File: src/rtl/stepper_pkg.sv
// Shared types and constants for the stepper step/direction pulse generator.
package stepper_pkg;

    localparam int STEP_W         = 32;
    localparam int DIR_SETUP_DEF  = 16;
    localparam int MIN_PERIOD_DEF = 4;

    typedef enum logic [2:0] {
        S_IDLE    = 3'd0,
        S_SETUP   = 3'd1,
        S_STEP_HI = 3'd2,
        S_STEP_LO = 3'd3,
        S_DONE    = 3'd4
    } state_t;

    // Unsigned magnitude of a signed step count; -2^31 maps to 2^31.
    function automatic logic [STEP_W-1:0] abs_steps(input logic [STEP_W-1:0] s);
        return s[STEP_W-1] ? (~s + STEP_W'(1)) : s;
    endfunction

endpackage

File: src/rtl/step_phase_timer.sv
// Loadable down-counter timing the SETUP, STEP_HI and STEP_LO phases.
module step_phase_timer (
    input  logic        clock,
    input  logic        reset,
    input  logic        load,
    input  logic [15:0] load_val,
    output logic        expired
);

    logic [15:0] cnt;

    always_ff @(posedge clock) begin
        if (reset) begin
            cnt <= '0;
        end else if (load) begin
            cnt <= load_val;
        end else if (cnt != 16'd0) begin
            cnt <= cnt - 16'd1;
        end
    end

    assign expired = (cnt == 16'd1);

endmodule

File: src/rtl/stepper_pulse_gen.sv
// Step/direction pulse train generator for one tuner stepper motor,
// with an absolute-position limit interlock.
module stepper_pulse_gen
    import stepper_pkg::*;
#(
    parameter int DIR_SETUP  = DIR_SETUP_DEF,
    parameter int MIN_PERIOD = MIN_PERIOD_DEF
) (
    input  logic              clock,
    input  logic              reset,
    input  logic              move_req,
    input  logic [STEP_W-1:0] move_steps,
    input  logic [15:0]       period,
    input  logic              abort,
    input  logic [STEP_W-1:0] abs_step,
    input  logic [STEP_W-1:0] abs_limit,
    input  logic              clr_fault,
    output logic              step_out,
    output logic              dir_out,
    output logic              busy,
    output logic              done,
    output logic              aborted,
    output logic              limit_fault,
    output logic [STEP_W-1:0] steps_remaining
);

    state_t      state;
    logic [15:0] per_q;
    logic [15:0] hi_len;
    logic [15:0] lo_len;
    logic [15:0] per_clamped;
    logic        abort_q;
    logic        phase_end;
    logic        limit_hit;
    logic        tmr_load;
    logic [15:0] tmr_val;

    assign hi_len      = per_q >> 1;
    assign lo_len      = per_q - hi_len;
    assign per_clamped = (period < 16'(MIN_PERIOD)) ? 16'(MIN_PERIOD) : period;
    assign limit_hit   = (abs_limit != '0) && (abs_step >= abs_limit);

    // Reloading on a transition into DONE is harmless, so load is kept simple.
    always_comb begin
        tmr_load = 1'b0;
        tmr_val  = 16'd0;
        unique case (state)
            S_IDLE: begin
                tmr_load = move_req;
                tmr_val  = 16'(DIR_SETUP);
            end
            S_SETUP: begin
                tmr_load = phase_end;
                tmr_val  = hi_len;
            end
            S_STEP_HI: begin
                tmr_load = phase_end;
                tmr_val  = lo_len;
            end
            S_STEP_LO: begin
                tmr_load = phase_end;
                tmr_val  = hi_len;
            end
            default: begin
                tmr_load = 1'b0;
                tmr_val  = 16'd0;
            end
        endcase
    end

    step_phase_timer u_timer (
        .clock    (clock),
        .reset    (reset),
        .load     (tmr_load),
        .load_val (tmr_val),
        .expired  (phase_end)
    );

    always_ff @(posedge clock) begin
        if (reset) begin
            state           <= S_IDLE;
            step_out        <= 1'b0;
            dir_out         <= 1'b0;
            busy            <= 1'b0;
            done            <= 1'b0;
            aborted         <= 1'b0;
            limit_fault     <= 1'b0;
            steps_remaining <= '0;
            per_q           <= 16'(MIN_PERIOD);
            abort_q         <= 1'b0;
        end else begin
            done <= 1'b0;
            if (clr_fault) limit_fault <= 1'b0;
            unique case (state)
                S_IDLE: begin
                    aborted <= 1'b0;
                    if (move_req) begin
                        busy <= 1'b1;
                        if (limit_fault || move_steps == '0) begin
                            state   <= S_DONE;
                            done    <= 1'b1;
                            aborted <= limit_fault;
                        end else begin
                            state           <= S_SETUP;
                            dir_out         <= ~move_steps[STEP_W-1];
                            steps_remaining <= abs_steps(move_steps);
                            per_q           <= per_clamped;
                            abort_q         <= 1'b0;
                        end
                    end
                end
                S_SETUP: begin
                    if (abort) begin
                        state   <= S_DONE;
                        done    <= 1'b1;
                        aborted <= 1'b1;
                    end else if (phase_end) begin
                        state           <= S_STEP_HI;
                        step_out        <= 1'b1;
                        steps_remaining <= steps_remaining - STEP_W'(1);
                    end
                end
                S_STEP_HI: begin
                    // A short abort pulse is remembered until the step boundary.
                    if (abort) abort_q <= 1'b1;
                    if (phase_end) begin
                        state    <= S_STEP_LO;
                        step_out <= 1'b0;
                    end
                end
                S_STEP_LO: begin
                    if (abort) abort_q <= 1'b1;
                    if (phase_end) begin
                        if (steps_remaining == '0) begin
                            state   <= S_DONE;
                            done    <= 1'b1;
                            aborted <= 1'b0;
                        end else if (limit_hit) begin
                            limit_fault <= 1'b1;
                            state       <= S_DONE;
                            done        <= 1'b1;
                            aborted     <= 1'b1;
                        end else if (abort || abort_q) begin
                            state   <= S_DONE;
                            done    <= 1'b1;
                            aborted <= 1'b1;
                        end else begin
                            state           <= S_STEP_HI;
                            step_out        <= 1'b1;
                            steps_remaining <= steps_remaining - STEP_W'(1);
                        end
                    end
                end
                S_DONE: begin
                    state <= S_IDLE;
                    busy  <= 1'b0;
                end
                default: begin
                    state <= S_IDLE;
                end
            endcase
        end
    end

endmodule

File: config.mk
export PLATFORM = ihp-sg13g2
export DESIGN_NAME = stepper_pulse_gen
export DESIGN_NICKNAME = d
export VERILOG_FILES = /design/src/rtl/stepper_pkg.sv /design/src/rtl/step_phase_timer.sv /design/src/rtl/stepper_pulse_gen.sv
export SDC_FILE = /design/constraint.sdc
export NUM_CORES = 1
export LEC_CHECK = 0
export BUFFER_PORTS_ARGS = -buffer_cell sg13g2_buf_2
export CAP_MARGIN = 15
export CORE_MARGIN = 20
export CORE_UTILIZATION = 55
export DETAILED_ROUTE_END_ITERATION = 10
export PLACE_DENSITY = 0.91
export SYNTH_ARGS = -nofsm -noshare
export SYNTH_HDL_FRONTEND = slang
export SYNTH_SLANG_ARGS = --single-unit
export TNS_END_PERCENT = 50
File: constraint.sdc
create_clock -name clock -period 2.3 [get_ports clock]
set_input_delay 0.115 -clock clock [delete_from_list [all_inputs] [get_ports clock]]
set_output_delay 0.115 -clock clock [all_outputs]
set_load 0.01 [all_outputs]
==> results.md, run 1 <==
- Starting Density: 56.54%
- CTS tree: built
- Total Wirelength: 29,910 um
- Gr usage total: 11.99%
- Drc violations: 0
- WP data arrival: 2.27 ns
- RSZ-0062 raised after global routing: no
- Total core area: 20,010 um^2
- Gpl congestion: 0.6203
- Area growth syn-to-layout: 22.52%
- Well Taps: 0
- Sink Count: 74
- Setup Skew: 0.01248 ns
- Most frequent cells in the layout: 155 x buf_2, 101 x o21ai_1, 98 x nand2_1
- Hold Vio Cnt, Final: 0
- Die H: 183.4 um
- 1st-iter DRT viols: 466
- Failing checks: fanout limit
- Num CTS Buffers: 17
- Yosys reg bits: 74
- DR WL/cell: 27.05 um
- WP data required: 2.45 ns
- GR Overflow Total: 0
- Wl on Metal2: 14,710 um
- Htree depth: 4
- Largest net degree at the start of global routing: 17
- Final worst path period share: 92.16%
- Die area: 33,640 um^2
- Bufs on Longest Clock Path: 2
- Relative slew margins: 82.08%
- Clk Latency, worst-skew pair: 0.30 ns
- Final min period: 2.120 ns
- WHS: 0.002397 ns
- Clk pin slew, worst setup/hold paths: 0.03 ns
- Ys flop type: dfrbpq_1
- Critical Setup Path Class: reg2reg
- Via count: 7,127
- Input/output buffers: 154
- Max cap viols: 0
- Reg area: 3625 um^2
- VDD IR-drop max: 4536 uV
- DP HPWL: 22,640 um
- Synthesized area per cell: 13.24 um^2
- Metal4 WL: 2944 um
- Maximum fanout along the worst path: 8
- Metal3 routed WL: 12,220 um
- Netlist cell types: 38
- Fin nets: 1,219
- Pleak: 479.8 nW
- Setup crit end kind: register
- Maximum clock rate: 0.4718 GHz
- CTS Root Cell: buf_8
- Number of global-route vias before repair: 6,942
- Antenna cell count: 0
- Slew at the pin closest to its max-slew limit: 0.4493 ns
- Antenna-violating nets left: 0
- Placed Instances: 1,069
- Via density: 6.444
- Die X-Extent: 183.4 um
- Cell area power density: 318.8 nW/um^2
- Share of layout cells above drive strength 1: 17.27%
- Setup_tns: 0 ns
- Fill cell count: 952
- Final setup viols: 0
- Initial antenna violation count: 0
- Setup crit start kind: register
- Slew Limit Fails: 0
- Synth warn: 1
- Multi-input gate area: 6740 um^2
- # IOs: 155
- Syn Inst Count: 854
- Status: finished with violations
- Max-fanout violation count: 1
- Post-synthesis cell area: 11,310 um^2
- First drt pass iteration count: 5
- First-pass GRT wire length: 46,390 um
- Final Non-Filler Cells: 1,106
- Worst Hold Class: in2reg
- Seq/Total Area, Yosys: 32.05%
- Commonest non-fill, non-tap cell in the layout: buf_2
- # rows: 37
-- path summary, 6_finish.rpt --
check                              startpoint  slack [ns]                               end  cells after the start
max reg2reg  steps_remaining[16]$_SDFFE_PP0P_        0.18  steps_remaining[17]$_SDFFE_PP0P_                     10
min reg2reg              dir_out$_SDFFE_PP0P_        0.31              dir_out$_SDFFE_PP0P_                      2
min                                 period[0]       0.002             per_q[0]$_SDFFE_PP0P_                      3
max          steps_remaining[16]$_SDFFE_PP0P_        0.18  steps_remaining[17]$_SDFFE_PP0P_                     10
-- sequential cells by signal, summed over array words and instances (netlist names) --
signal and count:
u_timer.cnt 16, busy 1, abort_q 1, per_q 16
limit_fault 1, state 3, dir_out 1, step_out 1
steps_remaining 32, done 1, aborted 1
-- timing repair --
item                       4_1_cts  5_1_grt
hold buffers                    12        1
setup buffers                    0        1
setup endpoints to repair        0       18
hold endpoints to repair        12        1
resized for setup                0        0
-- synth_stat cells (5+ instances only) --
cell,number,share of area (%)
nor3_1,38,3.0
or3_1,10,1.1
a21o_1,19,2.1
o21ai_1,101,8.1
xor2_1,30,3.8
nor2_1,61,3.9
nand3b_1,10,1.1
a221oi_1,23,3.0
xnor2_1,26,3.3
or4_1,7,0.90
or2_2,5,0.48
buf_4,7,0.90
a22oi_1,8,0.77
and4_1,6,0.77
buf_2,7,0.56
buf_8,10,2.1
dfrbpq_1,74,32
a21oi_2,6,0.77
inv_1,38,1.8
buf_1,33,2.1
nor4_1,28,2.7
nand3_1,21,1.7
and2_1,14,1.1
nor2b_1,28,2.2
or2_1,15,1.2
a21oi_1,74,5.9
nand2_1,98,6.3
nand4_1,12,1.2
nand2b_1,32,2.6
-- stage by stage --
stage	util (%)	power, mW	area (um^2)	setup slack (ns)
after floorplan	-	2.624	11840	0.5572
after global placement	64.23	2.866	12850	0.2681
after detailed placement	64.23	2.886	12850	0.2270
after CTS	69.12	4.391	13830	0.1957
after global routing	69.27	4.587	13860	0.003011
final	69.27	4.418	13860	0.1802
-- area by class of cell --
type	instances	area share, %
Multi-Input combinational cell	682	48.64
Sequential cell	74	26.16
Timing Repair Buffer	215	14.19
Clock buffer	17	5.407
Tie cell	74	3.875
Inverter	38	1.493
Clock inverter	6	0.2357
-- report_power, final --
part           total, mW  switching, mW  internal (mW)
logic              0.906          0.527          0.379
registers           2.02         0.0982           1.92
clock network       1.49          0.443           1.05
total               4.42           1.07           3.35
-- cell families (layout without fill, tap and decap cells) --
| kind of cell | Yosys count | count (layout) | synth area share (%) |
|---|---|---|---|
| AND/OR/NAND/NOR | 394 | 394 | 31.59 |
| AO/OA/AOI/OAI | 231 | 231 | 20.66 |
| buffers and inverters | 97 | 276 | 8.293 |
| flip-flops | 74 | 74 | 32.05 |
| XOR/XNOR | 56 | 56 | 7.187 |
| other | 1 | 74 | 0.06417 |
| multiplexers | 1 | 1 | 0.1604 |
-- worst max-delay path, stage by stage, from the launching register on --
cell and delay, ns:
dfrbpq_1 0.22, nor4_1 0.32, nand4_1 0.28, nor4_2 0.24
nor3_2 0.11, nand3_1 0.08, o21ai_1 0.10, a21oi_2 0.17
buf_1 0.22, o21ai_1 0.14, a21oi_1 0.11
-- layer usage --
layer / GRT usage, % / vias to the layer above / part of all wire (%)
Metal1: - / 3467 / -
Metal2: 31.29 / 3204 / 49
Metal3: 17.29 / 448 / 41
Metal4: 1.224 / 8 / 9.8
Metal5: 0 / - / 0.13
Note: power is estimated with default switching activity, not from simulation.
==> inputs of run 2 (changes only) <==
CAP_MARGIN = not set   (was 15)
clock period = 2.4 ns   (was 2.3 ns; I/O delays follow)
==> run 2 against run 1 <==
Effect of this change: critical endpoint is now steps_remaining[31]$_SDFFE_PP0P_; largest power group unchanged; worst setup slack gained 0.041 ns; routed wire length shrank 6.1%; critical path depth is the same; the run still ends with fanout limit unresolved; fmax shrank 2.7%; global-route usage shrank 0.76 points; count of clock-buffer cells in the layout is the same; critical path type unchanged.
==> results.md, run 2 (same netlist as run 1, synthesis figures left out) <==
- # rows: 37
- Largest register FFs: 32
- Top reg by flops: steps_remaining
- Drc violations: 0
- Crit-path cells: or4_1, nor4_1, nand4_1, nand3b_1, nand3_1, o21ai_1, a21o_1, buf_1, o21ai_1, a221oi_1
- WP buf/inv: 1
- Worst path top cell family by delay: simple AND/OR/NAND/NOR gates
- CP max stage delay: 0.35 ns
- Number of global-route vias before repair: 6,660
- Antenna cell count: 0
- Sink Count: 74
- Antenna-violating nets left: 0
- Failing checks: fanout limit
- Clk pin slew, worst setup/hold paths: 0.03 ns
- Gr usage total: 11.23%
- GR Overflow Total: 0
- Post-layout utilization of the core: 68.79%
- Cell area power density: 305.9 nW/um^2
- RSZ-0062 raised after global routing: no
- Commonest non-fill, non-tap cell in the layout: buf_2
- Relative slew margins: 80.60%
- DR WL/cell: 25.54 um
- Via count: 6,895
- DP HPWL: 22,730 um
- Initial antenna violation count: 0
- Input/output buffers: 154
- Most frequent cells in the layout: 155 x buf_2, 101 x o21ai_1, 98 x nand2_1
- Gpl congestion: 0.6109
- Largest net degree at the start of global routing: 17
- Maximum fanout along the worst path: 8
- WP data arrival: 2.33 ns
- Setup bufs post-CTS: 0
- Setup Skew: 0.006457 ns
- Final min period: 2.179 ns
- Max-fanout violation count: 1
- Num CTS Buffers: 17
- # IOs: 155
- Post-cts resize count: 0
- Final worst path period share: 90.79%
- First drt pass iteration count: 5
- Clk Latency, worst-skew pair: 0.29 ns
- Die X-Extent: 183.4 um
- CP max-delay cell: nand4_1
- Area growth syn-to-layout: 21.67%
- Setup crit start kind: register
- Via density: 6.268
- Max cap viols: 0
- CTS tree: built
- Setup_tns: 0 ns
- 1st-iter DRT viols: 538
- Die area: 33,640 um^2
- Status: finished with violations
- Pleak: 472.7 nW
- CTS Root Cell: buf_8
- Total Wirelength: 28,090 um
- Cell mode on critical path: o21ai_1
- Hold Vio Cnt, Final: 0
- Largest registers: steps_remaining x32, per_q x16, u_timer.cnt x16
- Worst R2R Setup Slack: 0.22 ns
- Share of layout cells above drive strength 1: 17.27%
- Starting Density: 56.54%
- Die H: 183.4 um
- Well Taps: 0
- Slew Limit Fails: 0
- WP data required: 2.55 ns
- First-pass GRT wire length: 43,680 um
- Htree depth: 4
- Bufs on Longest Clock Path: 2
- Maximum clock rate: 0.4589 GHz
- Fin nets: 1,213
- Critical Setup Path Class: reg2reg
- Final setup viols: 0
- Setup crit end kind: register
- Worst Hold Class: in2reg
- Slew at the pin closest to its max-slew limit: 0.4864 ns
- Total core area: 20,010 um^2
- VDD IR-drop max: 6358 uV
-- run 2: cell count changes in the layout (fill, tap and decap cells not counted), sizes merged --
cell         change
dlygate4sd3      -5
buf              -1
-- run 2: worst register-to-register path, delay by kind of cell (launching register included) --
family / cells / stage delay, ns
compound gates: 4 / 0.62
flops: 1 / 0.20
simple gates: 5 / 1.02
buf+inv: 1 / 0.21
-- run 2: power breakdown --
group	internal [mW]	total, mW	switching [mW]
clock network	1.00	1.42	0.420
registers	1.84	1.93	0.0892
logic	0.359	0.853	0.494
total	3.21	4.21	1.00
-- run 2: area by class of cell --
class,count,area (um^2)
repair buffers,209,1871
tie cells,74,537.1
clock buffers,17,749.3
flip-flops and latches,74,3625
inverters,38,206.8
multi-input cells,682,6740
fillers,1004,6243
clock inverters,6,32.66
-- run 2: layer usage --
metal | wire, um | GRT usage, % | vias up | share of wire [%]
Metal3 | 12000 | 16.73 | 319 | 43
Metal5 | 54 | 0 | - | 0.19
Metal4 | 1743 | 0.3093 | 4 | 6.2
Metal1 | - | - | 3462 | -
Metal2 | 14290 | 29.43 | 3110 | 51
-- run 2: stage by stage --
stage / area, um^2 / setup WS [ns] / total power [mW] / std cells / hold WS [ns]
2_1_floorplan: 11840 / 0.6572 / 2.515 / 927 / 0.2221
3_3_place_gp: 12850 / 0.3673 / 2.745 / 1069 / 0.2999
3_5_place_dp: 12850 / 0.3182 / 2.767 / 1069 / 0.2994
4_1_cts: 13730 / 0.2830 / 4.209 / 1098 / 0.001465
5_1_grt: 13760 / 0.05321 / 4.382 / 1100 / 0.0009774
6_report: 13760 / 0.2210 / 4.210 / 1100 / 0.02366
-- run 2: worst paths after layout --
check	endpoint	start	cells past startpoint
worst max-delay path	steps_remaining[31]$_SDFFE_PP0P_	u_timer.cnt[3]$_SDFFE_PP0P_	10
worst min-delay path	per_q[8]$_SDFFE_PP0P_	period[8]	3
worst max register to register	steps_remaining[31]$_SDFFE_PP0P_	u_timer.cnt[3]$_SDFFE_PP0P_	10
worst min register to register	step_out$_SDFFE_PP0P_	step_out$_SDFFE_PP0P_	2
-- run 2: what timing repair did --
item / 4_1_cts / 5_1_grt
hold endpoints to repair: 6 / 2
hold buffers: 6 / 2
endpoints found under the setup margin: 0 / 0
==> inputs of run 3 (changes only) <==
CORE_UTILIZATION = 25   (was 55)
PLACE_DENSITY = 0.52   (was 0.91)
==> run 3 against run 2 <==
Effect of this change: the flow still finishes with violations (fanout limit); worst setup slack gained 0.096 ns; core utilization decreased by 37 points; largest power group unchanged; highest routed layer unchanged; global-route usage fell by 4.9 points; register-to-register slack better by 0.096 ns; sequential power barely moved; clock power barely moved; count of clock-buffer cells in the layout unchanged; clock skew up 0.0085 ns; cell count grew 1.6%; critical path type unchanged; critical path depth fell by 2.
==> results.md, run 3 (same netlist as run 1, synthesis figures left out) <==
- Status: finished with violations
- Failing checks: fanout limit
- Combinational share of power: 20.5%
- Clk pin slew, worst setup/hold paths: 0.03 ns
- Power Total: 4.256 mW
- Total Wirelength: 30,770 um
- CTS tree: built
- Htree depth: 4
- CP max stage delay: 0.46 ns
- Internal power: 3.222 mW
- Gr usage total: 6.341%
- Cell area power density: 304.2 nW/um^2
- Clock Power Share: 34.1%
- Critical Setup Path Class: reg2reg
- First drt pass iteration count: 4
- Gpl congestion: 0.5439
- Area growth syn-to-layout: 23.69%
- Crit-path cells: nor2_1, nand2_1, or2_1, nor3_1, buf_1, nand2_1, a21oi_1, dlygate4sd3_1
- Share of layout cells above drive strength 1: 17.26%
- Area post-placement: 12,930 um^2
- # IOs: 155
- Multi-input gate area: 6740 um^2
- Largest net degree at the start of global routing: 17
- Post-layout utilization of the core: 31.72%
- Final min period: 2.083 ns
- Slew Limit Fails: 0
- Placed Instances: 1,078
- Final worst path period share: 86.80%
- P_sw: 1.032 mW
- CP max-delay cell: nor3_1
- First-pass GRT wire length: 46,730 um
- Bufs on Longest Clock Path: 2
- Setup Skew: 0.01498 ns
- WP buf/inv: 2
- Die area: 63,860 um^2
- WP data required: 2.59 ns
- WP data arrival: 2.27 ns
- Antenna cell count: 0
- Slew at the pin closest to its max-slew limit: 0.5740 ns
- Sink Count: 74
- 1st-iter DRT viols: 327
- Total core area: 44,110 um^2
- Antenna-violating nets left: 0
- Sw Share: 24.25%
- Setup crit end kind: register
- Setup crit start kind: register
- Initial antenna violation count: 0
- Input/output buffers: 154
- GR Overflow Total: 0
- Starting Density: 25.64%
- VDD IR-drop max: 5431 uV
- Relative slew margins: 77.11%
- Clk Latency, worst-skew pair: 0.31 ns
- Number of global-route vias before repair: 6,833
- Well Taps: 0
- Largest register FFs: 32
- RSZ-0062 raised after global routing: no
- Final instance area: 13,990 um^2
- Drc violations: 0
- Hold Vio Cnt, Final: 0
- Top reg by flops: steps_remaining
- Num CTS Buffers: 17
- Max cap viols: 0
- Pleak: 1934 nW
- Reg area: 3625 um^2
- DP HPWL: 25,790 um
- Fill cell count: 3,037
- Via count: 6,634
- DR WL/cell: 27.52 um
- # rows: 55
- Via density: 5.934
- Maximum fanout along the worst path: 8
- CTS Root Cell: buf_8
- Worst Hold Class: in2reg
- Largest registers: steps_remaining x32, per_q x16, u_timer.cnt x16
- Final setup viols: 0
- Max-fanout violation count: 1
- Die H: 252.7 um
- Die X-Extent: 252.7 um
- Setup_tns: 0 ns
- Final Non-Filler Cells: 1,118
- Part of the power in registers: 45.4%
- Cell mode on critical path: nand2_1
- Most frequent cells in the layout: 156 x buf_2, 101 x o21ai_1, 98 x nand2_1
- Commonest non-fill, non-tap cell in the layout: buf_2
- Maximum clock rate: 0.4801 GHz
- Fin nets: 1,231
- Worst path top cell family by delay: simple AND/OR/NAND/NOR gates
==> run 3: cell types whose count changed in the layout (fill, tap and decap cells not counted) <==
cell | before | now
dlygate4sd3_1 | 8 | 16
buf_4 | 0 | 1
buf_8 | 1 | 2
buf_2 | 155 | 156
buf_1 | 46 | 53
==> run 3: cell type report <==
type / instances / share of cell area, %
timing repair buffer: 227 / 15.00
sequential: 74 / 25.91
clock buffer: 17 / 5.356
clock inverter: 6 / 0.2334
multi-input combinational: 682 / 48.18
inverter: 38 / 1.478
tie: 74 / 3.839
==> run 3: worst paths after layout <==
path | startpoint | endpoint | slack [ns] | cells past startpoint
worst max-delay path | state[1]$_SDFFE_PP0P_ | per_q[5]$_SDFFE_PP0P_ | 0.32 | 8
worst min register to register | busy$_SDFFE_PP0P_ | busy$_SDFFE_PP0P_ | 0.30 | 2
worst max register to register | state[1]$_SDFFE_PP0P_ | per_q[5]$_SDFFE_PP0P_ | 0.32 | 8
worst min-delay path | clr_fault | limit_fault$_SDFF_PP0_ | 0.02 | 3
==> run 3: per-stage QoR <==
stage	hold WS [ns]	setup slack [ns]
2_1_floorplan	0.2221	0.6572
3_3_place_gp	0.3000	0.3449
3_5_place_dp	0.3001	0.2702
4_1_cts	0.01056	0.2477
5_1_grt	0.01356	0.07537
6_report	0.02328	0.3169
==> run 3: power groups by stage <==
stage          Clock, mW  Combinational, mW  Sequential, mW
2_1_floorplan          0              0.587            1.93
3_3_place_gp           0              0.857            1.95
3_5_place_dp           0              0.854            1.95
4_1_cts             1.47              0.876            1.93
5_1_grt             1.52              0.973            1.95
6_report            1.45              0.873            1.93
==> run 3: tightest hold or removal path, stage by stage <==
cell      delay [ns]
buf_2           0.05
nand2b_1        0.06
a21oi_1         0.05
==> run 3: layer usage <==
layer,wire (um),part of all wire (%),GRT usage [%]
Metal2,16160,53,15.53
Metal3,13890,45,10.33
Metal4,717,2.3,0.04733
Metal5,6,0.019,0
==> run 3: what timing repair did <==
action,CTS,global route
endpoints found under the hold margin,15,0
setup endpoints to repair,0,5
setup buffers,0,1
gates resized for setup,0,0
hold buffers,16,0
